The PDK used here is IHP SG13G2 with a modified .lib file: the timing, capacitance and power values were changed, while the .lef, .gds and wire RC files are unchanged. All results below are for the modified .lib, and differ from what the original PDK gives.

`src/rtl/d_egress_scheduler_pkg.sv`:
```
// Shared types and constants for the egress scheduler: source tags, arbiter
// states and the depth of the output buffer.
package d_egress_pkg;

  typedef enum logic {
    SRC_D0 = 1'b0,
    SRC_D1 = 1'b1
  } src_t;

  typedef enum logic [1:0] {
    IDLE     = 2'd0,
    SERVE_D0 = 2'd1,
    SERVE_D1 = 2'd2
  } arb_state_t;

  localparam int BUF_DEPTH = 2;

endpackage

```
`src/rtl/d_egress_scheduler_if.sv`:
```
// Merged output stream of the egress scheduler: tagged word with valid/ready.
interface d_egress_scheduler_if
  import d_egress_pkg::*;
#(
  parameter int DATA_WIDTH = 6
);
  logic                  out_valid;
  logic                  out_ready;
  logic [DATA_WIDTH-1:0] out_data;
  src_t                  out_src;

  modport master (output out_valid, output out_data, output out_src, input out_ready);
  modport slave  (input out_valid, input out_data, input out_src, output out_ready);
endinterface

```
`src/rtl/d_egress_scheduler_skid_fifo.sv`:
```
// Two-entry output buffer built as head/tail registers, so the head word
// (and therefore the stream output) comes straight from a flop.
module egress_skid_fifo
  import d_egress_pkg::*;
#(
  parameter int WIDTH = 7
) (
  input  logic             clk,
  input  logic             reset,
  input  logic             push,
  input  logic [WIDTH-1:0] push_data,
  input  logic             pop,
  output logic [1:0]       occ,
  output logic [WIDTH-1:0] head
);
  localparam logic [1:0] FULL = 2'(BUF_DEPTH);

  logic [WIDTH-1:0] tail;
  logic             pop_ok;
  logic             push_ok;

  assign pop_ok  = pop & (occ != 2'd0);
  // A push into a full buffer is only legal when the head leaves in the same cycle.
  assign push_ok = push & ((occ != FULL) | pop_ok);

  always_ff @(posedge clk or posedge reset) begin
    if (reset) begin
      occ  <= 2'd0;
      head <= '0;
      tail <= '0;
    end else begin
      case ({push_ok, pop_ok})
        2'b10: begin
          if (occ == 2'd0) head <= push_data;
          else             tail <= push_data;
          occ <= occ + 2'd1;
        end
        2'b01: begin
          head <= tail;
          occ  <= occ - 2'd1;
        end
        2'b11: begin
          if (occ == 2'd1) begin
            head <= push_data;
          end else begin
            head <= tail;
            tail <= push_data;
          end
        end
        default: ;
      endcase
    end
  end

endmodule

```
`src/rtl/d_egress_scheduler.sv`:
```
// Round-robin merge of the D0/D1 destination FIFOs into one tagged stream,
// with per-source saturating delivery counters and an idle indication.
module d_egress_scheduler
  import d_egress_pkg::*;
#(
  parameter int DATA_WIDTH = 6,
  parameter int CNT_WIDTH  = 8
) (
  input  logic                  clk,
  input  logic                  reset,
  input  logic                  active_in,
  input  logic                  empty_fifo_D0,
  input  logic                  empty_fifo_D1,
  input  logic [DATA_WIDTH-1:0] data_out_D0,
  input  logic [DATA_WIDTH-1:0] data_out_D1,
  output logic                  D0_pop,
  output logic                  D1_pop,
  d_egress_scheduler_if.master  out_if,
  output logic [CNT_WIDTH-1:0]  cnt_D0,
  output logic [CNT_WIDTH-1:0]  cnt_D1,
  output logic                  idle_out
);
  localparam logic [CNT_WIDTH-1:0] CNT_ONE = CNT_WIDTH'(1);

  function automatic logic [CNT_WIDTH-1:0] sat_inc(input logic [CNT_WIDTH-1:0] v);
    return (&v) ? v : v + CNT_ONE;
  endfunction

  arb_state_t          state;
  src_t                prio;
  logic                inflight_v;
  src_t                inflight_src;
  logic [1:0]          occ;
  logic [DATA_WIDTH:0] head;
  logic [DATA_WIDTH:0] push_word;
  logic [2:0]          fill_next;
  logic                drain;
  logic                space;
  logic                eligible;

  assign drain     = out_if.out_valid & out_if.out_ready;
  // Occupancy once the in-flight word lands and the current drain completes.
  assign fill_next = {1'b0, occ} + {2'b00, inflight_v} - {2'b00, drain};
  assign space     = fill_next < 3'd2;
  assign eligible  = ~reset & active_in & space & (~empty_fifo_D0 | ~empty_fifo_D1);

  always_comb begin
    state = IDLE;
    if (eligible) begin
      if (~empty_fifo_D0 & ~empty_fifo_D1) state = (prio == SRC_D1) ? SERVE_D1 : SERVE_D0;
      else if (~empty_fifo_D0)             state = SERVE_D0;
      else                                 state = SERVE_D1;
    end
  end

  assign D0_pop = (state == SERVE_D0);
  assign D1_pop = (state == SERVE_D1);

  // Stage boundary: pop issued this cycle, FIFO word captured next cycle.
  always_ff @(posedge clk or posedge reset) begin
    if (reset) begin
      inflight_v   <= 1'b0;
      inflight_src <= SRC_D0;
      prio         <= SRC_D0;
    end else begin
      inflight_v <= (state != IDLE);
      if (state != IDLE) begin
        inflight_src <= (state == SERVE_D1) ? SRC_D1 : SRC_D0;
        prio         <= (state == SERVE_D1) ? SRC_D0 : SRC_D1;
      end
    end
  end

  assign push_word = {logic'(inflight_src),
                      (inflight_src == SRC_D1) ? data_out_D1 : data_out_D0};

  egress_skid_fifo #(.WIDTH(DATA_WIDTH + 1)) u_buf (
    .clk       (clk),
    .reset     (reset),
    .push      (inflight_v),
    .push_data (push_word),
    .pop       (drain),
    .occ       (occ),
    .head      (head)
  );

  assign out_if.out_valid = (occ != 2'd0);
  assign out_if.out_data  = head[DATA_WIDTH-1:0];
  assign out_if.out_src   = src_t'(head[DATA_WIDTH]);

  always_ff @(posedge clk or posedge reset) begin
    if (reset) begin
      cnt_D0 <= '0;
      cnt_D1 <= '0;
    end else if (drain) begin
      if (out_if.out_src == SRC_D1) cnt_D1 <= sat_inc(cnt_D1);
      else                          cnt_D0 <= sat_inc(cnt_D0);
    end
  end

  assign idle_out = reset |
                    ((occ == 2'd0) & ~inflight_v & (~active_in | (empty_fifo_D0 & empty_fifo_D1)));

endmodule

```
`src/flat_wrapper.sv`:
```
// flat-port wrapper written by rule: the top's interface ports become plain ports
module d_egress_scheduler_flat import d_egress_pkg::*;
#(
  parameter int DATA_WIDTH = 6,
  parameter int CNT_WIDTH  = 8
)
  (clk, reset, active_in, empty_fifo_D0, empty_fifo_D1, data_out_D0, data_out_D1, D0_pop, D1_pop, cnt_D0, cnt_D1, idle_out, out_if_out_valid, out_if_out_data, out_if_out_src, out_if_out_ready);
  d_egress_scheduler_if #(.DATA_WIDTH(DATA_WIDTH)) out_if_i ();
  input  logic clk;
  input  logic reset;
  input  logic active_in;
  input  logic empty_fifo_D0;
  input  logic empty_fifo_D1;
  input  logic [DATA_WIDTH-1:0] data_out_D0;
  input  logic [DATA_WIDTH-1:0] data_out_D1;
  output logic D0_pop;
  output logic D1_pop;
  output logic [CNT_WIDTH-1:0] cnt_D0;
  output logic [CNT_WIDTH-1:0] cnt_D1;
  output logic idle_out;
  output wire logic [$bits(out_if_i.out_valid)-1:0] out_if_out_valid;
  output wire logic [$bits(out_if_i.out_data)-1:0] out_if_out_data;
  output wire logic [$bits(out_if_i.out_src)-1:0] out_if_out_src;
  input wire logic [$bits(out_if_i.out_ready)-1:0] out_if_out_ready;
  assign out_if_out_valid = out_if_i.out_valid;
  assign out_if_out_data = out_if_i.out_data;
  assign out_if_out_src = out_if_i.out_src;
  assign out_if_i.out_ready = out_if_out_ready;
  d_egress_scheduler #(.DATA_WIDTH(DATA_WIDTH), .CNT_WIDTH(CNT_WIDTH)) u_core (.clk(clk), .reset(reset), .active_in(active_in), .empty_fifo_D0(empty_fifo_D0), .empty_fifo_D1(empty_fifo_D1), .data_out_D0(data_out_D0), .data_out_D1(data_out_D1), .D0_pop(D0_pop), .D1_pop(D1_pop), .out_if(out_if_i), .cnt_D0(cnt_D0), .cnt_D1(cnt_D1), .idle_out(idle_out));
endmodule
```
`config.mk`:
```
export PLATFORM = ihp-sg13g2
export DESIGN_NAME = d_egress_scheduler_flat
export DESIGN_NICKNAME = d
export VERILOG_FILES = /design/src/rtl/d_egress_scheduler_pkg.sv /design/src/rtl/d_egress_scheduler_if.sv /design/src/rtl/d_egress_scheduler_skid_fifo.sv /design/src/rtl/d_egress_scheduler.sv /design/src/flat_wrapper.sv
export SDC_FILE = /design/constraint.sdc
export NUM_CORES = 1
export LEC_CHECK = 0
export BUFFER_PORTS_ARGS = -buffer_cell sg13g2_buf_2
export CAP_MARGIN = 10
export CORE_MARGIN = 18
export CORE_UTILIZATION = 45
export CTS_CLUSTER_SIZE = 7
export DETAILED_ROUTE_END_ITERATION = 8
export LIB_FILES = /design/modified/sg13g2_stdcell_typ_1p20V_25C.lib
export PLACE_DENSITY = 0.68
export SLEW_MARGIN = 20
export SYNTH_ARGS = -nofsm -noshare
export SYNTH_HDL_FRONTEND = slang
export SYNTH_HIERARCHICAL = 1
export SYNTH_SLANG_ARGS = --single-unit
```
`constraint.sdc`:
```
create_clock -name clk -period 1 [get_ports clk]
set_input_delay 0.1 -clock clk [delete_from_list [all_inputs] [get_ports clk]]
set_output_delay 0.1 -clock clk [all_outputs]
set_load 0.02 [all_outputs]
```
`ihp-sg13g2_excerpts/config.mk`:
```
# From ihp-sg13g2/config.mk (excerpt)
# The design's config.mk overrides what is set with ?=.
export DONT_USE_CELLS += \
sg13g2_lgcp_1 \
sg13g2_sighold \
sg13g2_slgcp_1 \
sg13g2_dfrbp_2
export MIN_ROUTING_LAYER    ?= Metal2
export MAX_ROUTING_LAYER    ?= Metal5
```
`ihp-sg13g2_excerpts/tech.lef`:
```
# From ihp-sg13g2/lef/sg13g2_tech.lef (excerpt)
LAYER Metal2
  TYPE ROUTING ;
  DIRECTION VERTICAL ;
  PITCH 0.48 ;
  WIDTH 0.20 ;
END Metal2
LAYER Metal3
  TYPE ROUTING ;
  DIRECTION HORIZONTAL ;
  PITCH 0.42 ;
  WIDTH 0.20 ;
END Metal3
LAYER Metal4
  TYPE ROUTING ;
  DIRECTION VERTICAL ;
  PITCH 0.48 ;
  WIDTH 0.20 ;
END Metal4
LAYER Metal5
  TYPE ROUTING ;
  DIRECTION HORIZONTAL ;
  PITCH 0.42 ;
  WIDTH 0.20 ;
END Metal5
# From ihp-sg13g2/lef/sg13g2_stdcell.lef (excerpt)
SITE CoreSite
  CLASS CORE ;
  SIZE 0.48 BY 3.78 ;
END CoreSite
```
`ihp-sg13g2_excerpts/setRC.tcl`:
```
# From ihp-sg13g2/setRC.tcl (excerpt)
# kohm/um and pF/um, for estimates until the routed wires are extracted.
set_layer_rc -layer Metal2 -resistance 2.53519E-03 -capacitance 1.69121E-04
set_layer_rc -layer Metal3 -resistance 1.54329E-03 -capacitance 1.82832E-04
set_layer_rc -layer Metal4 -resistance 6.31424E-04 -capacitance 1.66454E-04
set_layer_rc -layer Metal5 -resistance 6.84051E-04 -capacitance 8.57431E-05
set_wire_rc -signal -resistance 2.07259E-03 -capacitance 1.73072E-04
set_wire_rc -clock -resistance 2.48603E-03 -capacitance 1.44812E-04
```
`ihp-sg13g2_excerpts/modified/cells.lib`:
```
/* modified .lib (not the original values) */
/* An excerpt, not the whole library; the values are the modified ones that the flow read. Cells:
   for some kinds of gate, the type with the most total area after synthesis (run 1). Some cells of
   the worst setup path after layout (run 1) are included. Some of that path's arcs have their delay
   table, with only the index points near the path's slews and loads. The other tables are samples,
   cut to their first index points. Other cells, attributes and tables are omitted. */
/* /design/modified/sg13g2_stdcell_typ_1p20V_25C.lib (modified) */
library (sg13g2_stdcell_typ_1p20V_25C) {
  delay_model : table_lookup;
  capacitive_load_unit (1,pf);
  leakage_power_unit : "1pW";
  time_unit : "1ns";
  voltage_unit : "1V";
  nom_voltage : 1.2;
  power_lut_template (POWER_7x7ds1) {
    variable_1 : input_transition_time;
    variable_2 : total_output_net_capacitance;
  }
  lu_table_template (TIMING_DELAY_7x7ds1) {
    variable_1 : input_net_transition;
    variable_2 : total_output_net_capacitance;
  }
  power_lut_template (passive_POWER_7x1ds1) {
    variable_1 : input_transition_time;
  }
  cell (sg13g2_a21oi_1) {
    area : 9.072;
    cell_leakage_power : 72.1205;
    pin (Y) {
      direction : "output";
      function : "!((A1*A2)+B1)";
      timing () {
        related_pin : "A1";
        timing_sense : negative_unate;
        timing_type : combinational;
        cell_rise (TIMING_DELAY_7x7ds1) {
          index_1 ("0.0186, 0.0966");
          index_2 ("0.001, 0.0234");
          values ( \
            "0.0351826, 0.134027", \
            "0.0544859, 0.158371" \
          );
        }
      }
      internal_power () {
        related_pin : "B1";
        rise_power (POWER_7x7ds1) {
          index_1 ("0.0186, 0.0966, 0.174");
          index_2 ("0.001, 0.0234");
          values ( \
            "0.00211659, 0.00253889", \
            "0.00206049, 0.00230401", \
            "0.00220583, 0.00223176" \
          );
        }
      }
    }
    pin (A1) {
      direction : "input";
      capacitance : 0.00319476;
      rise_capacitance : 0.00316508;
      fall_capacitance : 0.00322444;
    }
    pin (A2) {
      direction : "input";
      capacitance : 0.00323246;
      rise_capacitance : 0.00328157;
      fall_capacitance : 0.00318335;
    }
    pin (B1) {
      direction : "input";
      capacitance : 0.00305099;
      rise_capacitance : 0.00312573;
      fall_capacitance : 0.00297626;
    }
  }
  cell (sg13g2_and2_1) {
    area : 9.072;
    cell_leakage_power : 60.5484;
    pin (X) {
      direction : "output";
      function : "(A*B)";
      timing () {
        related_pin : "A";
        timing_sense : positive_unate;
        timing_type : combinational;
        cell_rise (TIMING_DELAY_7x7ds1) {
          index_1 ("0.0186, 0.0966");
          index_2 ("0.001, 0.0234, 0.039");
          values ( \
            "0.052375, 0.106715, 0.14124", \
            "0.0778049, 0.132914, 0.167379" \
          );
        }
      }
    }
    pin (A) {
      direction : "input";
      capacitance : 0.00264426;
      rise_capacitance : 0.00264614;
      fall_capacitance : 0.00264237;
    }
    pin (B) {
      direction : "input";
      capacitance : 0.00263756;
      rise_capacitance : 0.00269308;
      fall_capacitance : 0.00258205;
    }
  }
  cell (sg13g2_buf_16) {
    area : 45.36;
    cell_leakage_power : 581.864;
    pin (X) {
      direction : "output";
      function : "A";
    }
    pin (A) {
      direction : "input";
      capacitance : 0.0153449;
      rise_capacitance : 0.0156022;
      fall_capacitance : 0.0150876;
    }
  }
  cell (sg13g2_buf_2) {
    area : 9.072;
    pin (X) {
      direction : "output";
      function : "A";
      timing () {
        related_pin : "A";
        timing_sense : positive_unate;
        timing_type : combinational;
        cell_rise (TIMING_DELAY_7x7ds1) {
          index_1 ("0.0186, 0.0966");
          index_2 ("0.001, 0.0468");
          values ( \
            "0.0627965, 0.141346", \
            "0.104729, 0.18449" \
          );
        }
      }
    }
    pin (A) {
      direction : "input";
      capacitance : 0.00235733;
      rise_capacitance : 0.0023967;
      fall_capacitance : 0.00231797;
    }
  }
  cell (sg13g2_dfrbpq_1) {
    area : 48.9888;
    cell_leakage_power : 239.943;
    pin (Q) {
      direction : "output";
      function : "IQ";
    }
    pin (CLK) {
      direction : "input";
      capacitance : 0.00315744;
      rise_capacitance : 0.00338506;
      fall_capacitance : 0.00289187;
      internal_power () {
        rise_power (passive_POWER_7x1ds1) {
          index_1 ("0.0186, 0.0966");
          values ( \
            "0.00983165, 0.00948784" \
          );
        }
      }
    }
    pin (D) {
      direction : "input";
      capacitance : 0.00161837;
      rise_capacitance : 0.00160686;
      fall_capacitance : 0.00162988;
    }
    pin (RESET_B) {
      direction : "input";
      capacitance : 0.00579879;
      rise_capacitance : 0.00581011;
      fall_capacitance : 0.00578935;
    }
    ff (IQ,IQN) {
      clear : "RESET_B'";
      clocked_on : "CLK";
      next_state : "D";
    }
  }
  cell (sg13g2_dfrbpq_2) {
    area : 50.8032;
    pin (Q) {
      direction : "output";
      function : "IQ";
      timing () {
        related_pin : "CLK";
        timing_sense : non_unate;
        timing_type : rising_edge;
        cell_fall (TIMING_DELAY_7x7ds1) {
          index_1 ("0.0186, 0.0966, 0.174");
          index_2 ("0.001, 0.0468");
          values ( \
            "0.108417, 0.14896", \
            "0.132842, 0.173338", \
            "0.149297, 0.18979" \
          );
        }
      }
    }
    pin (CLK) {
      direction : "input";
      capacitance : 0.00316813;
      rise_capacitance : 0.00339614;
      fall_capacitance : 0.00290211;
    }
    pin (D) {
      direction : "input";
      capacitance : 0.00162254;
      rise_capacitance : 0.0016112;
      fall_capacitance : 0.00163389;
    }
    pin (RESET_B) {
      direction : "input";
      capacitance : 0.00584902;
      rise_capacitance : 0.00586083;
      fall_capacitance : 0.00583918;
    }
    ff (IQ,IQN) {
      clear : "RESET_B'";
      clocked_on : "CLK";
      next_state : "D";
    }
  }
  cell (sg13g2_inv_1) {
    area : 5.4432;
    cell_leakage_power : 28.9815;
    pin (Y) {
      direction : "output";
      function : "!(A)";
      timing () {
        related_pin : "A";
        timing_sense : negative_unate;
        timing_type : combinational;
        cell_rise (TIMING_DELAY_7x7ds1) {
          index_1 ("0.0186, 0.0966, 0.174");
          index_2 ("0.001, 0.0234, 0.039");
          values ( \
            "0.0137783, 0.0568809, 0.0858518", \
            "0.0266884, 0.0853439, 0.115469", \
            "0.0331377, 0.10789, 0.141529" \
          );
        }
      }
    }
    pin (A) {
      direction : "input";
      capacitance : 0.00318287;
      rise_capacitance : 0.00324031;
      fall_capacitance : 0.00312544;
    }
  }
  cell (sg13g2_mux2_1) {
    area : 18.144;
    cell_leakage_power : 123.169;
    pin (X) {
      direction : "output";
      function : "(!S*A0)+(S*A1)";
      timing () {
        related_pin : "A0";
        timing_sense : positive_unate;
        timing_type : combinational;
        cell_rise (TIMING_DELAY_7x7ds1) {
          index_1 ("0.0186, 0.0966, 0.174");
          index_2 ("0.001, 0.0234, 0.039");
          values ( \
            "0.0692086, 0.131073, 0.169959", \
            "0.100319, 0.162475, 0.201445", \
            "0.121489, 0.184428, 0.223523" \
          );
        }
      }
      internal_power () {
        related_pin : "S";
        rise_power (POWER_7x7ds1) {
          index_1 ("0.0186, 0.0966");
          index_2 ("0.001, 0.0234, 0.039");
          values ( \
            "0.0102568, 0.0106868, 0.0107179", \
            "0.0101535, 0.0105618, 0.0106278" \
          );
        }
      }
    }
    pin (A0) {
      direction : "input";
      capacitance : 0.00272494;
      rise_capacitance : 0.00276655;
      fall_capacitance : 0.00268332;
    }
    pin (A1) {
      direction : "input";
      capacitance : 0.00282692;
      rise_capacitance : 0.00286836;
      fall_capacitance : 0.00278547;
    }
    pin (S) {
      direction : "input";
      capacitance : 0.0049493;
      rise_capacitance : 0.00499466;
      fall_capacitance : 0.00490395;
    }
  }
  cell (sg13g2_nand3_1) {
    area : 9.072;
    cell_leakage_power : 38.3613;
    pin (Y) {
      direction : "output";
      function : "!(A*B*C)";
      timing () {
        related_pin : "A";
        timing_sense : negative_unate;
        timing_type : combinational;
        cell_fall (TIMING_DELAY_7x7ds1) {
          index_1 ("0.0186, 0.0966, 0.174");
          index_2 ("0.001, 0.0234");
          values ( \
            "0.050519, 0.207279", \
            "0.0798337, 0.249643", \
            "0.0984782, 0.290178" \
          );
        }
      }
    }
    pin (A) {
      direction : "input";
      capacitance : 0.00365731;
      rise_capacitance : 0.00370299;
      fall_capacitance : 0.00361163;
    }
    pin (B) {
      direction : "input";
      capacitance : 0.00382205;
      rise_capacitance : 0.00395594;
      fall_capacitance : 0.00368817;
    }
    pin (C) {
      direction : "input";
      capacitance : 0.00378355;
      rise_capacitance : 0.00393732;
      fall_capacitance : 0.00362977;
    }
  }
  cell (sg13g2_nor2b_1) {
    area : 9.072;
    cell_leakage_power : 92.4832;
    pin (Y) {
      direction : "output";
      function : "!(A+!B_N)";
      timing () {
        related_pin : "B_N";
        timing_sense : positive_unate;
        timing_type : combinational;
        cell_fall (TIMING_DELAY_7x7ds1) {
          index_1 ("0.0186, 0.0966");
          index_2 ("0.001, 0.0234");
          values ( \
            "0.0565716, 0.108402", \
            "0.0886308, 0.141595" \
          );
        }
      }
    }
    pin (A) {
      direction : "input";
      capacitance : 0.00374205;
      rise_capacitance : 0.00383665;
      fall_capacitance : 0.00364746;
    }
    pin (B_N) {
      direction : "input";
      capacitance : 0.00290039;
      rise_capacitance : 0.00293905;
      fall_capacitance : 0.00286175;
    }
  }
  cell (sg13g2_o21ai_1) {
    area : 9.072;
    cell_leakage_power : 50.656;
    pin (Y) {
      direction : "output";
      function : "!((A1+A2)*B1)";
      timing () {
        related_pin : "A2";
        timing_sense : negative_unate;
        timing_type : combinational;
        cell_rise (TIMING_DELAY_7x7ds1) {
          index_1 ("0.0186, 0.0966");
          index_2 ("0.001, 0.0234");
          values ( \
            "0.0590686, 0.218528", \
            "0.0887764, 0.254512" \
          );
        }
      }
    }
    pin (A1) {
      direction : "input";
      capacitance : 0.00286582;
      rise_capacitance : 0.00294455;
      fall_capacitance : 0.00278708;
    }
    pin (A2) {
      direction : "input";
      capacitance : 0.00283951;
      rise_capacitance : 0.00299841;
      fall_capacitance : 0.00268061;
    }
    pin (B1) {
      direction : "input";
      capacitance : 0.00272819;
      rise_capacitance : 0.00280468;
      fall_capacitance : 0.00265169;
    }
  }
  cell (sg13g2_or2_1) {
    area : 9.072;
    cell_leakage_power : 91.916;
    pin (X) {
      direction : "output";
      function : "(A+B)";
      timing () {
        related_pin : "A";
        timing_sense : positive_unate;
        timing_type : combinational;
        cell_rise (TIMING_DELAY_7x7ds1) {
          index_1 ("0.0186, 0.0966");
          index_2 ("0.001, 0.0234, 0.039");
          values ( \
            "0.0462207, 0.10032, 0.135935", \
            "0.0766949, 0.131223, 0.166881" \
          );
        }
      }
    }
    pin (A) {
      direction : "input";
      capacitance : 0.00316;
      rise_capacitance : 0.0031479;
      fall_capacitance : 0.00317208;
    }
    pin (B) {
      direction : "input";
      capacitance : 0.00294031;
      rise_capacitance : 0.00300667;
      fall_capacitance : 0.00287395;
    }
  }
  cell (sg13g2_xnor2_1) {
    area : 14.5152;
    cell_leakage_power : 116.86;
    pin (Y) {
      direction : "output";
      function : "!(A^B)";
      timing () {
        related_pin : "A";
        timing_sense : non_unate;
        timing_type : combinational;
        cell_rise (TIMING_DELAY_7x7ds1) {
          index_1 ("0.0186, 0.0966");
          index_2 ("0.001, 0.0234");
          values ( \
            "0.0571159, 0.195736", \
            "0.0860347, 0.229512" \
          );
        }
      }
    }
    pin (A) {
      direction : "input";
      capacitance : 0.00522826;
      rise_capacitance : 0.00525913;
      fall_capacitance : 0.0051974;
    }
    pin (B) {
      direction : "input";
      capacitance : 0.00473213;
      rise_capacitance : 0.00475194;
      fall_capacitance : 0.00471232;
    }
  }
}
```
Results with the modified .lib:
# [The excerpt's cells in the synthesized netlist (run 1)]
[synth_cells_by_type] cell_type="dfrbpq_1" count=35 total_area_um2=1714.6
[synth_cells_by_type] cell_type="mux2_1" count=28 total_area_um2=508.0
[synth_cells_by_type] cell_type="a21oi_1" count=15 total_area_um2=136.1
[synth_cells_by_type] cell_type="o21ai_1" count=13 total_area_um2=117.9
[synth_cells_by_type] cell_type="nor2b_1" count=12 total_area_um2=108.9
[synth_cells_by_type] cell_type="buf_16" count=2 total_area_um2=90.7
[synth_cells_by_type] cell_type="nand3_1" count=10 total_area_um2=90.7
[synth_cells_by_type] cell_type="and2_1" count=9 total_area_um2=81.6
[synth_cells_by_type] cell_type="inv_1" count=12 total_area_um2=65.3
[synth_cells_by_type] cell_type="xnor2_1" count=3 total_area_um2=43.5
[synth_cells_by_type] cell_type="or2_1" count=3 total_area_um2=27.2
[synth_cells_by_type] cell_type="buf_2" count=2 total_area_um2=18.1
[synth_cells_by_type] cell_type="other types (17)" count=62 total_area_um2=669.3
[synth_cells_by_type] cell_type="all cells" count=206 total_area_um2=3672.1

# [Cell delays on the worst setup path of the routed design (run 1)]
# With extracted wires. A load is pins plus wire; the timer also models wire resistance, so a delay can differ from the table's value at that load.
[layout_path_start] kind="register to output" launch_clock_arrival_ns=0.2461
[layout_arcs] cell_type="dfrbpq_2" pins="CLK to Q" edge_in_out="rise to fall" input_wire_delay_ns=0.0000 input_slew_ns=0.0455 fanout=3 load_pF=0.0108 cell_delay_ns=0.1255
[layout_arcs] cell_type="nor2b_1" pins="B_N to Y" edge_in_out="fall to fall" input_wire_delay_ns=0.0001 input_slew_ns=0.0196 fanout=1 load_pF=0.0039 cell_delay_ns=0.0638
[layout_arcs] cell_type="o21ai_1" pins="A2 to Y" edge_in_out="fall to rise" input_wire_delay_ns=0.0000 input_slew_ns=0.0250 fanout=1 load_pF=0.0054 cell_delay_ns=0.0925
[layout_arcs] cell_type="nand3_1" pins="A to Y" edge_in_out="rise to fall" input_wire_delay_ns=0.0000 input_slew_ns=0.0887 fanout=3 load_pF=0.0149 cell_delay_ns=0.1816
[layout_arcs] cell_type="nor2_1" pins="B to Y" edge_in_out="fall to rise" input_wire_delay_ns=0.0002 input_slew_ns=0.1701 fanout=1 load_pF=0.0036 cell_delay_ns=0.0853
[layout_arcs] cell_type="buf_2" pins="A to X" edge_in_out="rise to rise" input_wire_delay_ns=0.0000 input_slew_ns=0.0702 fanout=1 load_pF=0.0233 cell_delay_ns=0.1290
[layout_capture] t_arrival_ns=0.9244 t_required_ns=0.9000 setup_slack_ns=-0.0244

Results with the modified .lib:
==> summary.txt, run 1 <==
Routing
  • DR iter-0 viols: 85
  • Vias/cell: 5.878
  • Vias: 1640
  • Total length of routed wires: 6.585 mm
  • Routed len/inst: 23.60 um
  • DR DRC count: 0
  • First-pass DRT Iterations: 4
  • Final ANT Viol Nets: 0

Timing
  • Unrepaired setup endpoints after global routing: true
  • Final period utilization: 102.4%
  • Hold WS: 76.78 ps
  • Final setup viols: 2
  • Max-slew headroom: 85.96%
  • Worst Setup Slack, final: -24.44 ps
  • Max-fanout violation count: 0
  • Top achievable clock speed: 976.1 MHz
  • Slew Viols, Final: 0
  • Min Tclk post-route: 1024 ps
  • Hold Fails Final Rpt: 0
  • Measured slew at the worst slew-check pin: 352.1 ps
  • Clock skew: 4.954 ps

Setup path
  • Reg-to-Reg End: u_core/u_buf/occ[1]
  • Reg-to-reg startpoint: u_core/inflight_v
  • CP startpoint kind: flop
  • R2R Setup Slk: 70 ps
  • Crit-path max FO: 3
  • Endpoint type of the worst setup path: primary output
  • Crit path required time: 900 ps
  • Worst-case reg-to-reg path depth: 6
  • Setup CP Type: flop to primary output
  • Crit path DAT: 920 ps

Global routing
  • First-pass GRT wire length: 10.61 mm
  • Total GRT Usage: 6.069%
  • Initial antenna violation count: 0
  • Grt total ovfl: 0
  • Vias in the first global route: 1753
  • Largest net degree at the start of global routing: 9

Placed design
  • Placed insts: 262
  • I/O Buffers: 44
  • Final RePlAce weighted congestion: 0.5096
  • Dpl hpwl: 5.060 mm

Synthesis
  • Sequential fraction of the synthesis area: 46.69%
  • Netlist Area Pre-Place: 3672 um2
  • Cells after Synth: 206
  • Avg Inst Size Synth: 17.83 um2
  • #FFs+latches synth: 35
  • Number of library cell types mapped by synthesis: 29
  • Synth Warn #: 5
  • Synthesized Nets: 224
  • Top_reg_cell synth: dfrbpq_1

Pwr
  • Final Power: 5899 uW
  • Cell Pwr Density: 1353 nW/um2
  • Peak VDD IR: 0.01524 V
  • Leak Pwr: 0.09808 uW

Run status
  • Outcome: finished with violations
  • Failing checks: setup timing

Clock tree
  • Clock Latency Late Sink: 250 ps
  • H-tree levels: 3
  • TritonCTS clock tree: done
  • Worst-path clk slew: 50 ps
  • CTS root buffer: buf_4
  • Total CTS buffers: 9
  • Max clock buf depth: 2
  • Sink Count: 35

Floorplan
  • Die Wd: 126.3 um
  • Tap Cells: 0
  • Chip height: 126.3 um
  • Die footprint: 15960 um2
  • Initial Util: 47.06%
  • Core box area: 7804 um2
  • Top Ports: 45
  • # rows: 23

Hold path
  • Worst hold endpoint: u_core/prio
  • Hold_sp: empty_fifo_D0
  • Tightest Hold Check Type: input pin to flop
  • Hold Crit Depth: 3

Job
  • Max-cap check violation count: 0

Final layout
  • Share of cells above drive strength 1: 27.24%
  • Fill cells: 446
  • Area grow syn2layout: 18.73%
  • Layout Cells excl Fill: 279
  • Antenna Cells: 0
  • Final #Nets: 294
## metrics by stage
| stage | cell area, um2 | worst slack [ps] | utilization, % | setup TNS, ps |
|---|---|---|---|---|
| global route | 4360 | -97.76 | 55.87 | -202.9 |
| global placement | 4075 | 81.38 | 52.22 | 0 |
| CTS | 4287 | -30.07 | 54.94 | -59.85 |
| finish | 4360 | -24.44 | 55.87 | -43.43 |
| detailed placement | 4075 | 86.40 | 52.22 | 0 |
| floorplan | 3672 | 38.57 | - | 0 |
## placed cells by master, fill, tap and decap left out
master / instances
a21o_1: 2
a21oi_1: 15
a221oi_1: 1
a22oi_1: 6
and2_1: 9
and3_1: 4
and4_1: 2
buf_1: 14
buf_2: 50
buf_4: 15
buf_8: 4
dfrbpq_1: 34
dfrbpq_2: 1
inv_1: 12
mux2_1: 28
mux2_2: 2
nand2_1: 9
nand2_2: 1
nand2b_1: 5
nand3_1: 10
nand3b_1: 7
nand4_1: 3
nor2_1: 8
nor2_2: 1
nor2b_1: 12
nor3_1: 3
nor4_2: 1
o21ai_1: 13
or2_1: 3
or2_2: 1
xnor2_1: 3
## area by class of cell
type                            count  area (um2)  share of cell area (%)
Multi-Input combinational cell    149        1711                   39.24
Inverter                           12       65.32                   1.498
Timing Repair Buffer               69       664.1                   15.23
Sequential cell                    35        1716                   39.37
Clock buffer                       14       203.2                   4.661
## worst max-delay path by stage
stage | startpoint | end | slack (ps) | cells past startpoint
finish | u_core/inflight_v | D0_pop | -20 | 5
global route | u_core/inflight_v | D1_pop | -100 | 5
CTS | u_core/inflight_v | D1_pop | -30 | 5
detailed placement | reset | u_core/inflight_src | 90 | 6
global placement | reset | u_core/inflight_src | 80 | 6
floorplan | u_core/cnt_D1[2] | u_core/cnt_D1[6] | 40 | 4
## sequential cells by signal, indices dropped and copies added, names as in the netlist
signal,flops
u_core/u_buf/occ,2
u_core/inflight_v,1
u_core/u_buf/tail,7
u_core/inflight_src,1
u_core/cnt_D1,8
u_core/u_buf/head,7
u_core/prio,1
u_core/cnt_D0,8
## routing by layer
metal / GRT usage (%) / up-vias / routed length, um
Metal1: - / 891 / -
Metal5: 0 / - / 0
Metal4: 0 / 0 / 35
Metal3: 9.212 / 16 / 2848
Metal2: 15.92 / 733 / 3701
## cells by family (layout without fill, tap and decap cells)
family / after synthesis / after routing / share of synthesized area, %
AOI/OAI and AO/OA: 37 / 37 / 9.777
xor gates and xnor gates: 3 / 3 / 1.186
buffers and inverters: 22 / 95 / 6.819
DFF: 35 / 35 / 46.69
muxes: 30 / 30 / 14.92
and+or+nand+nor: 79 / 79 / 20.60
## synthesized netlist by cell type (3+ instances only)
cell type,n,area share (%)
nand2_1,9,1.8
nand2b_1,5,1.2
nand3b_1,7,2.4
nor2_1,9,1.8
a21oi_1,15,3.7
nand4_1,3,0.89
a22oi_1,6,1.8
buf_1,4,0.79
nor2b_1,12,3.0
nand3_1,10,2.5
and2_1,9,2.2
and3_1,4,1.4
inv_1,12,1.8
or2_1,3,0.74
nor3_1,3,0.74
dfrbpq_1,35,47
xnor2_1,3,1.2
o21ai_1,13,3.2
mux2_1,28,14
## critical path, cell delays in order (launching register included)
cell	delay, ps
dfrbpq_2	130
nor2b_1	60
o21ai_1	90
nand3_1	180
nor2_1	90
buf_2	130
## report_power, final
part           total, uW  switching (uW)  internal [uW]
combinational       2190             995           1200
sequential          2640             308           2330
clock               1070             352            716
total               5900            1650           4240
## timing repair
action	in CTS	in global routing
hold buffers	0	0
resized for setup	1	5
hold endpoints to repair	0	0
pin swaps	2	1
setup buffers	2	2
endpoints found under the setup margin	2	5
Note: power is estimated with default switching activity, not from simulation.
==> run 2: changes to the inputs <==
Settings changed: CORE_UTILIZATION 45 to 35, PLACE_DENSITY 0.68 to not set.
Results with the modified .lib:
==> summary.txt, run 2 (synthesized netlist as in run 1, its figures left out) <==
Global routing
  • First-pass GRT wire length: 11.07 mm (+4.3%)
  • Vias in the first global route: 1781 (+1.6%)
  • Total GRT Usage: 5.209% (-0.86 points)
  • Initial antenna violation count: 0 (unchanged)
  • Global Route Metal4 Usage: 0.09699% (+0.097 points)
  • Most used routing layer: Metal2
  • Metal3 Use GR: 8.175% (-1.0 points)
  • Grt total ovfl: 0 (unchanged)
  • Metal2 Use GR: 13.19% (-2.7 points)
  • Largest net degree at the start of global routing: 9 (unchanged)

Setup path
  • Crit-path max FO: 3 (unchanged)
  • Reg-to-reg startpoint: u_core/inflight_v
  • Setup CP Type: flop to primary output
  • Reg-to-Reg End: u_core/prio
  • Crit-path cells: nor2b_1, o21ai_1, nand3_1, nor2_1, buf_2
  • Crit path DAT: 950 ps (+30 ps)
  • Crit path required time: 900 ps (about the same)
  • Slowest-stage cell, CP: nand3_1
  • R2R Setup Slk: 50 ps (-20 ps)
  • Endpoint type of the worst setup path: primary output
  • Worst-case reg-to-reg path depth: 7 (+1)
  • CP max stage delay: 180 ps (about the same)
  • CP startpoint kind: flop

Routing
  • Vias: 1643 (+0.18%)
  • Final ANT Viol Nets: 0 (unchanged)
  • Routed len/inst: 24.23 um (+2.6%)
  • WL Metal2: 3.749 mm (+1.3%)
  • First-pass DRT Iterations: 4 (unchanged)
  • DR iter-0 viols: 78 (-8.2%)
  • Total length of routed wires: 6.832 mm (+3.8%)
  • Wire length on Metal3: 3.039 mm (+6.7%)
  • Metal4 WL: 43 um (+23%)
  • Vias/cell: 5.826 (-0.88%)
  • DR DRC count: 0 (unchanged)

Hold path
  • Worst hold endpoint: u_core/prio
  • Hold Crit Depth: 3 (unchanged)
  • Tightest Hold Check Type: input pin to flop
  • Hold_sp: empty_fifo_D0

Placed design
  • Dpl hpwl: 5.177 mm (+2.3%)
  • I/O Buffers: 44 (unchanged)
  • Worst slack, placed: 63.45 ps (-22.94 ps)
  • Final RePlAce weighted congestion: 0.5207 (+2.2%)
  • DP Area: 4090 um2 (+0.36%)

Pwr
  • Psw: 1647 uW (-0.46%)
  • Leak Pwr: 0.1510 uW (+54%)
  • Clock network power share: 18.4% (+0.3 points)
  • Switching Share: 28.08% (about the same)
  • Peak VDD IR: 0.01079 V (-29%)
  • Sequential share of power: 44.5% (-0.2 points)
  • Internal cell power: 4219 uW (-0.57%)
  • Combinational Power Share: 37.1% (about the same)
  • Cell Pwr Density: 1345 nW/um2 (-0.58%)

Timing
  • Hold Fails Final Rpt: 0 (unchanged)
  • Min Tclk post-route: 1054 ps (+29.97 ps)
  • Clock skew: 4.661 ps (-0.2925 ps)
  • Setup TNS Final: -104.9 ps (-61.45 ps)
  • Max-fanout violation count: 0 (unchanged)
  • Final period utilization: 105.4% (+3.0 points)
  • Unrepaired setup endpoints after global routing: true
  • Max-slew headroom: 89.07% (+3.1 points)
  • Worst Setup Slack, final: -54.41 ps (-29.97 ps)
  • Slew Viols, Final: 0 (unchanged)
  • Final setup viols: 3 (+1)
  • Measured slew at the worst slew-check pin: 274.2 ps (-77.93 ps)
  • Top achievable clock speed: 948.4 MHz (-2.8%)

Clock tree
  • Sink Count: 35 (unchanged)
  • CTS root buffer: buf_4
  • TritonCTS clock tree: done
  • Clock Latency Late Sink: 260 ps (about the same)
  • H-tree levels: 3 (unchanged)
  • Worst-path clk slew: 50 ps (about the same)
  • Total CTS buffers: 9 (unchanged)
  • Max clock buf depth: 2 (unchanged)

Final layout
  • Area grow syn2layout: 18.77% (about the same)
  • Fill cells: 621 (+39%)
  • Most frequent cells in the layout: 50 x buf_2, 34 x dfrbpq_1, 28 x mux2_1
  • Biggest registers after layout: u_core/cnt_D0 x8, u_core/cnt_D1 x8
  • Most common cell after layout, fill and taps aside: buf_2
  • Design area: 4362 um2 (about the same)
  • Multi-input gate area: 1707 um2 (-0.21%)
  • Final #Nets: 297 (+1.0%)
  • Antenna Cells: 0 (unchanged)
  • Share of cells above drive strength 1: 26.24% (-1.0 points)
  • Register area: 1716 um2 (unchanged)

Run status
  • Failing checks: setup timing
  • Outcome: finished with violations

Floorplan
  • Chip height: 138.4 um (+9.6%)
  • Top Ports: 45 (unchanged)
  • Tap Cells: 0 (unchanged)
  • # rows: 26 (+13%)
  • Initial Util: 36.72% (-10 points)
  • Die Wd: 138.4 um (+9.6%)
  • Core box area: 10000 um2 (+28%)
  • Die footprint: 19160 um2 (+20%)

Job
  • Max-cap check violation count: 0 (unchanged)
[run 2: repair_timing]
| item | in CTS | in global routing |
|---|---|---|
| endpoints found under the setup margin | 3 | 14 |
| gates cloned | 0 | 0 |
| pin swaps | 1 | 1 |
| hold buffers | 0 | 0 |
| setup buffers | 3 | 1 |
| resized for setup | 3 | 6 |
[run 2: layout make-up]
| cell class | instances | share of cell area [%] |
|---|---|---|
| inverter | 12 | 1.498 |
| multi-input combinational | 149 | 39.14 |
| sequential | 35 | 39.35 |
| timing repair buffer | 72 | 15.35 |
| clock buffer | 14 | 4.659 |
[run 2: critical path, delay by kind of cell (launching register included)]
kind	cells	cell delay [ps]
AOI/OAI and AO/OA	1	110
buffers and inverters	1	130
DFF	1	120
and+or+nand+nor	3	340
[run 2: routing by layer]
layer / vias to the layer above / share of wire [%]
Metal1: 900 / -
Metal2: 732 / 55
Metal3: 11 / 44
Metal4: 0 / 0.63
Metal5: - / 0
[run 2: power groups by stage]
stage	Combinational (uW)	Clock, uW	Sequential [uW]
6_report	2180	1080	2610
4_1_cts	2170	1110	2620
3_5_place_dp	2120	0	2650
3_3_place_gp	2100	0	2640
5_1_grt	2390	1170	2680
2_1_floorplan	1430	0	2750
[run 2: through the flow]
| stage | instances | util [%] | hold slack, ps | power [uW] |
|---|---|---|---|---|
| floorplan | 206 | - | 213.2 | 4186 |
| global placement | 265 | 40.89 | 194.7 | 4737 |
| detailed placement | 265 | 40.89 | 193.4 | 4770 |
| CTS | 282 | 43.23 | 55.15 | 5898 |
| global route | 282 | 43.61 | 51.86 | 6236 |
| finish | 282 | 43.61 | 69.09 | 5867 |
[run 2: worst max-delay path by stage]
stage / startpoint / endpoint
finish: u_core/inflight_v / D1_pop
CTS: u_core/inflight_v / D1_pop
global placement: u_core/u_buf/occ[1] / u_core/u_buf/tail[5]
floorplan: u_core/cnt_D1[2] / u_core/cnt_D1[6]
global route: u_core/inflight_v / D1_pop
detailed placement: out_if_out_ready / u_core/cnt_D1[2]
==> run 3: changes to the inputs <==
Settings changed: CORE_UTILIZATION 35 to 55, PLACE_DENSITY set to 0.81.
Results with the modified .lib:
==> summary.txt, run 3 (synthesized netlist as in run 1, its figures left out) <==
Setup path
  • Worst-case reg-to-reg path depth: 6 (-1)
  • Reg-to-reg startpoint: u_core/cnt_D1[3]
  • Crit path DAT: 880 ps (-70 ps)
  • CP startpoint: u_core/inflight_v
  • Endpoint type of the worst setup path: primary output
  • CP startpoint kind: flop
  • Reg-to-Reg End: u_core/cnt_D1[5]
  • Setup CP Type: flop to primary output
  • Crit path required time: 900 ps (about the same)
  • Crit-path max FO: 4 (+1)
  • Critical Path Sink: D1_pop
  • R2R Setup Slk: 60 ps (about the same)

Timing
  • Min Tclk post-route: 983.0 ps (-71.38 ps)
  • Hold Fails Final Rpt: 0 (unchanged)
  • Max-fanout violation count: 0 (unchanged)
  • Unrepaired setup endpoints after global routing: true
  • Top achievable clock speed: 1017 MHz (+7.3%)
  • Max-slew headroom: 88.85% (-0.21 points)
  • Clock skew: 7.927 ps (+3.266 ps)
  • Setup TNS Final: 0 ps (+104.9 ps)
  • Final period utilization: 98.30% (-7.1 points)
  • Slew Viols, Final: 0 (unchanged)
  • Final setup viols: 0 (-3)
  • Measured slew at the worst slew-check pin: 279.5 ps (+5.325 ps)

Final layout
  • Util after Layout: 67.68% (+24 points)
  • Antenna Cells: 0 (unchanged)
  • Design area: 4358 um2 (about the same)
  • Layout Cells excl Fill: 282 (unchanged)
  • Fill cells: 320 (-48%)
  • Biggest registers after layout: u_core/cnt_D0 x8, u_core/cnt_D1 x8
  • Most common cell after layout, fill and taps aside: buf_2
  • Area grow syn2layout: 18.68% (about the same)
  • Most frequent cells in the layout: 49 x buf_2, 33 x dfrbpq_1, 28 x mux2_1
  • Share of cells above drive strength 1: 26.60% (+0.35 points)
  • Final #Nets: 297 (unchanged)

Placed design
  • Dpl hpwl: 5.085 mm (-1.8%)
  • DP Area: 4073 um2 (-0.40%)
  • Placed insts: 264 (-0.38%)
  • Final RePlAce weighted congestion: 0.5178 (-0.56%)
  • I/O Buffers: 44 (unchanged)

Routing
  • WL Metal2: 3.684 mm (-1.7%)
  • Total length of routed wires: 6.804 mm (-0.41%)
  • Metal4 WL: 360 um (+740%)
  • First-pass DRT Iterations: 4 (unchanged)
  • Routed len/inst: 24.13 um (-0.41%)
  • Final ANT Viol Nets: 0 (unchanged)
  • Max Used Layer: Metal5
  • DR DRC count: 0 (unchanged)
  • Vias/cell: 6.074 (+4.3%)
  • Wire length on Metal3: 2.737 mm (-9.9%)
  • DR iter-0 viols: 75 (-3.8%)
  • Vias: 1713 (+4.3%)

Hold path
  • Hold Crit Depth: 3 (unchanged)
  • Tightest Hold Check Type: input pin to flop

Global routing
  • First-pass GRT wire length: 10.75 mm (-2.9%)
  • Total GRT Usage: 6.903% (+1.7 points)
  • Initial antenna violation count: 0 (unchanged)
  • Vias in the first global route: 1752 (-1.6%)
  • Largest net degree at the start of global routing: 9 (unchanged)
  • Grt total ovfl: 0 (unchanged)

Clock tree
  • CTS root buffer: buf_4
  • Total CTS buffers: 9 (unchanged)
  • Clock Latency Late Sink: 240 ps (-20 ps)
  • Sink Count: 35 (unchanged)
  • Worst-path clk slew: 50 ps (about the same)
  • Max clock buf depth: 2 (unchanged)
  • TritonCTS clock tree: done
  • CTS Hold Bufs: 0 (unchanged)
  • H-tree levels: 3 (unchanged)

Floorplan
  • Top Ports: 45 (unchanged)
  • Die Wd: 117.7 um (-15%)
  • Core box area: 6439 um2 (-36%)
  • Chip height: 117.7 um (-15%)
  • # rows: 21 (-19%)
  • Tap Cells: 0 (unchanged)
  • Die footprint: 13860 um2 (-28%)
  • Initial Util: 57.03% (+20 points)

Pwr
  • Leak Pwr: 0.06588 uW (-56%)
  • Cell Pwr Density: 1365 nW/um2 (+1.5%)
  • Peak VDD IR: 0.009124 V (-15%)

Job
  • Max-cap check violation count: 0 (unchanged)

Run status
  • Outcome: complete, no violations
run 3: worst min path at each step:
stage                               startpoint                    to  slack (ps)
final                            empty_fifo_D0           u_core/prio          90
after floorplan           u_core/u_buf/tail[0]  u_core/u_buf/tail[0]         210
after CTS                        empty_fifo_D0           u_core/prio          70
after global routing             empty_fifo_D0           u_core/prio          60
after global placement        u_core/cnt_D0[2]      u_core/cnt_D0[2]         190
after detailed placement      u_core/cnt_D0[2]      u_core/cnt_D0[2]         190
run 3: layer usage:
metal / vias to the layer above / global-route usage, %
Metal5: - / 0
Metal1: 894 / -
Metal2: 754 / 18.80
Metal4: 2 / 0
Metal3: 63 / 9.974
run 3: worst max-delay path: stages, from the launching register on:
cell	delay, ps
dfrbpq_2	130
nor2b_1	70
o21ai_1	90
nand3_1	160
nor2_1	80
buf_2	130
run 3: through the flow:
stage                     hold slack (ps)  worst slack [ps]  power, uW
final                               88.73             16.96       5949
after global routing                61.58            -96.61       6270
after CTS                           71.34            -10.87       5876
after detailed placement            188.7             80.46       4785
after global placement              188.7             98.63       4728
after floorplan                     213.2             38.57       4186
run 3: area by class of cell:
class	instances	area [um2]	share of cell area, %
flip-flops and latches	35	1718	39.43
multi-input cells	149	1713	39.30
repair buffers	72	658.6	15.11
clock buffers	14	203.2	4.663
inverters	12	65.32	1.499
run 3: what timing repair did:
item,4_1_cts,5_1_grt
pin swaps,3,3
gates resized for setup,3,5
cloned,0,0
setup endpoints to repair,3,15
setup buffers,1,3
hold endpoints to repair,0,0
run 3: power breakdown:
part / switching, uW / internal, uW / total (uW)
logic: 1070 / 1220 / 2290
registers: 263 / 2330 / 2600
clock network: 352 / 717 / 1070
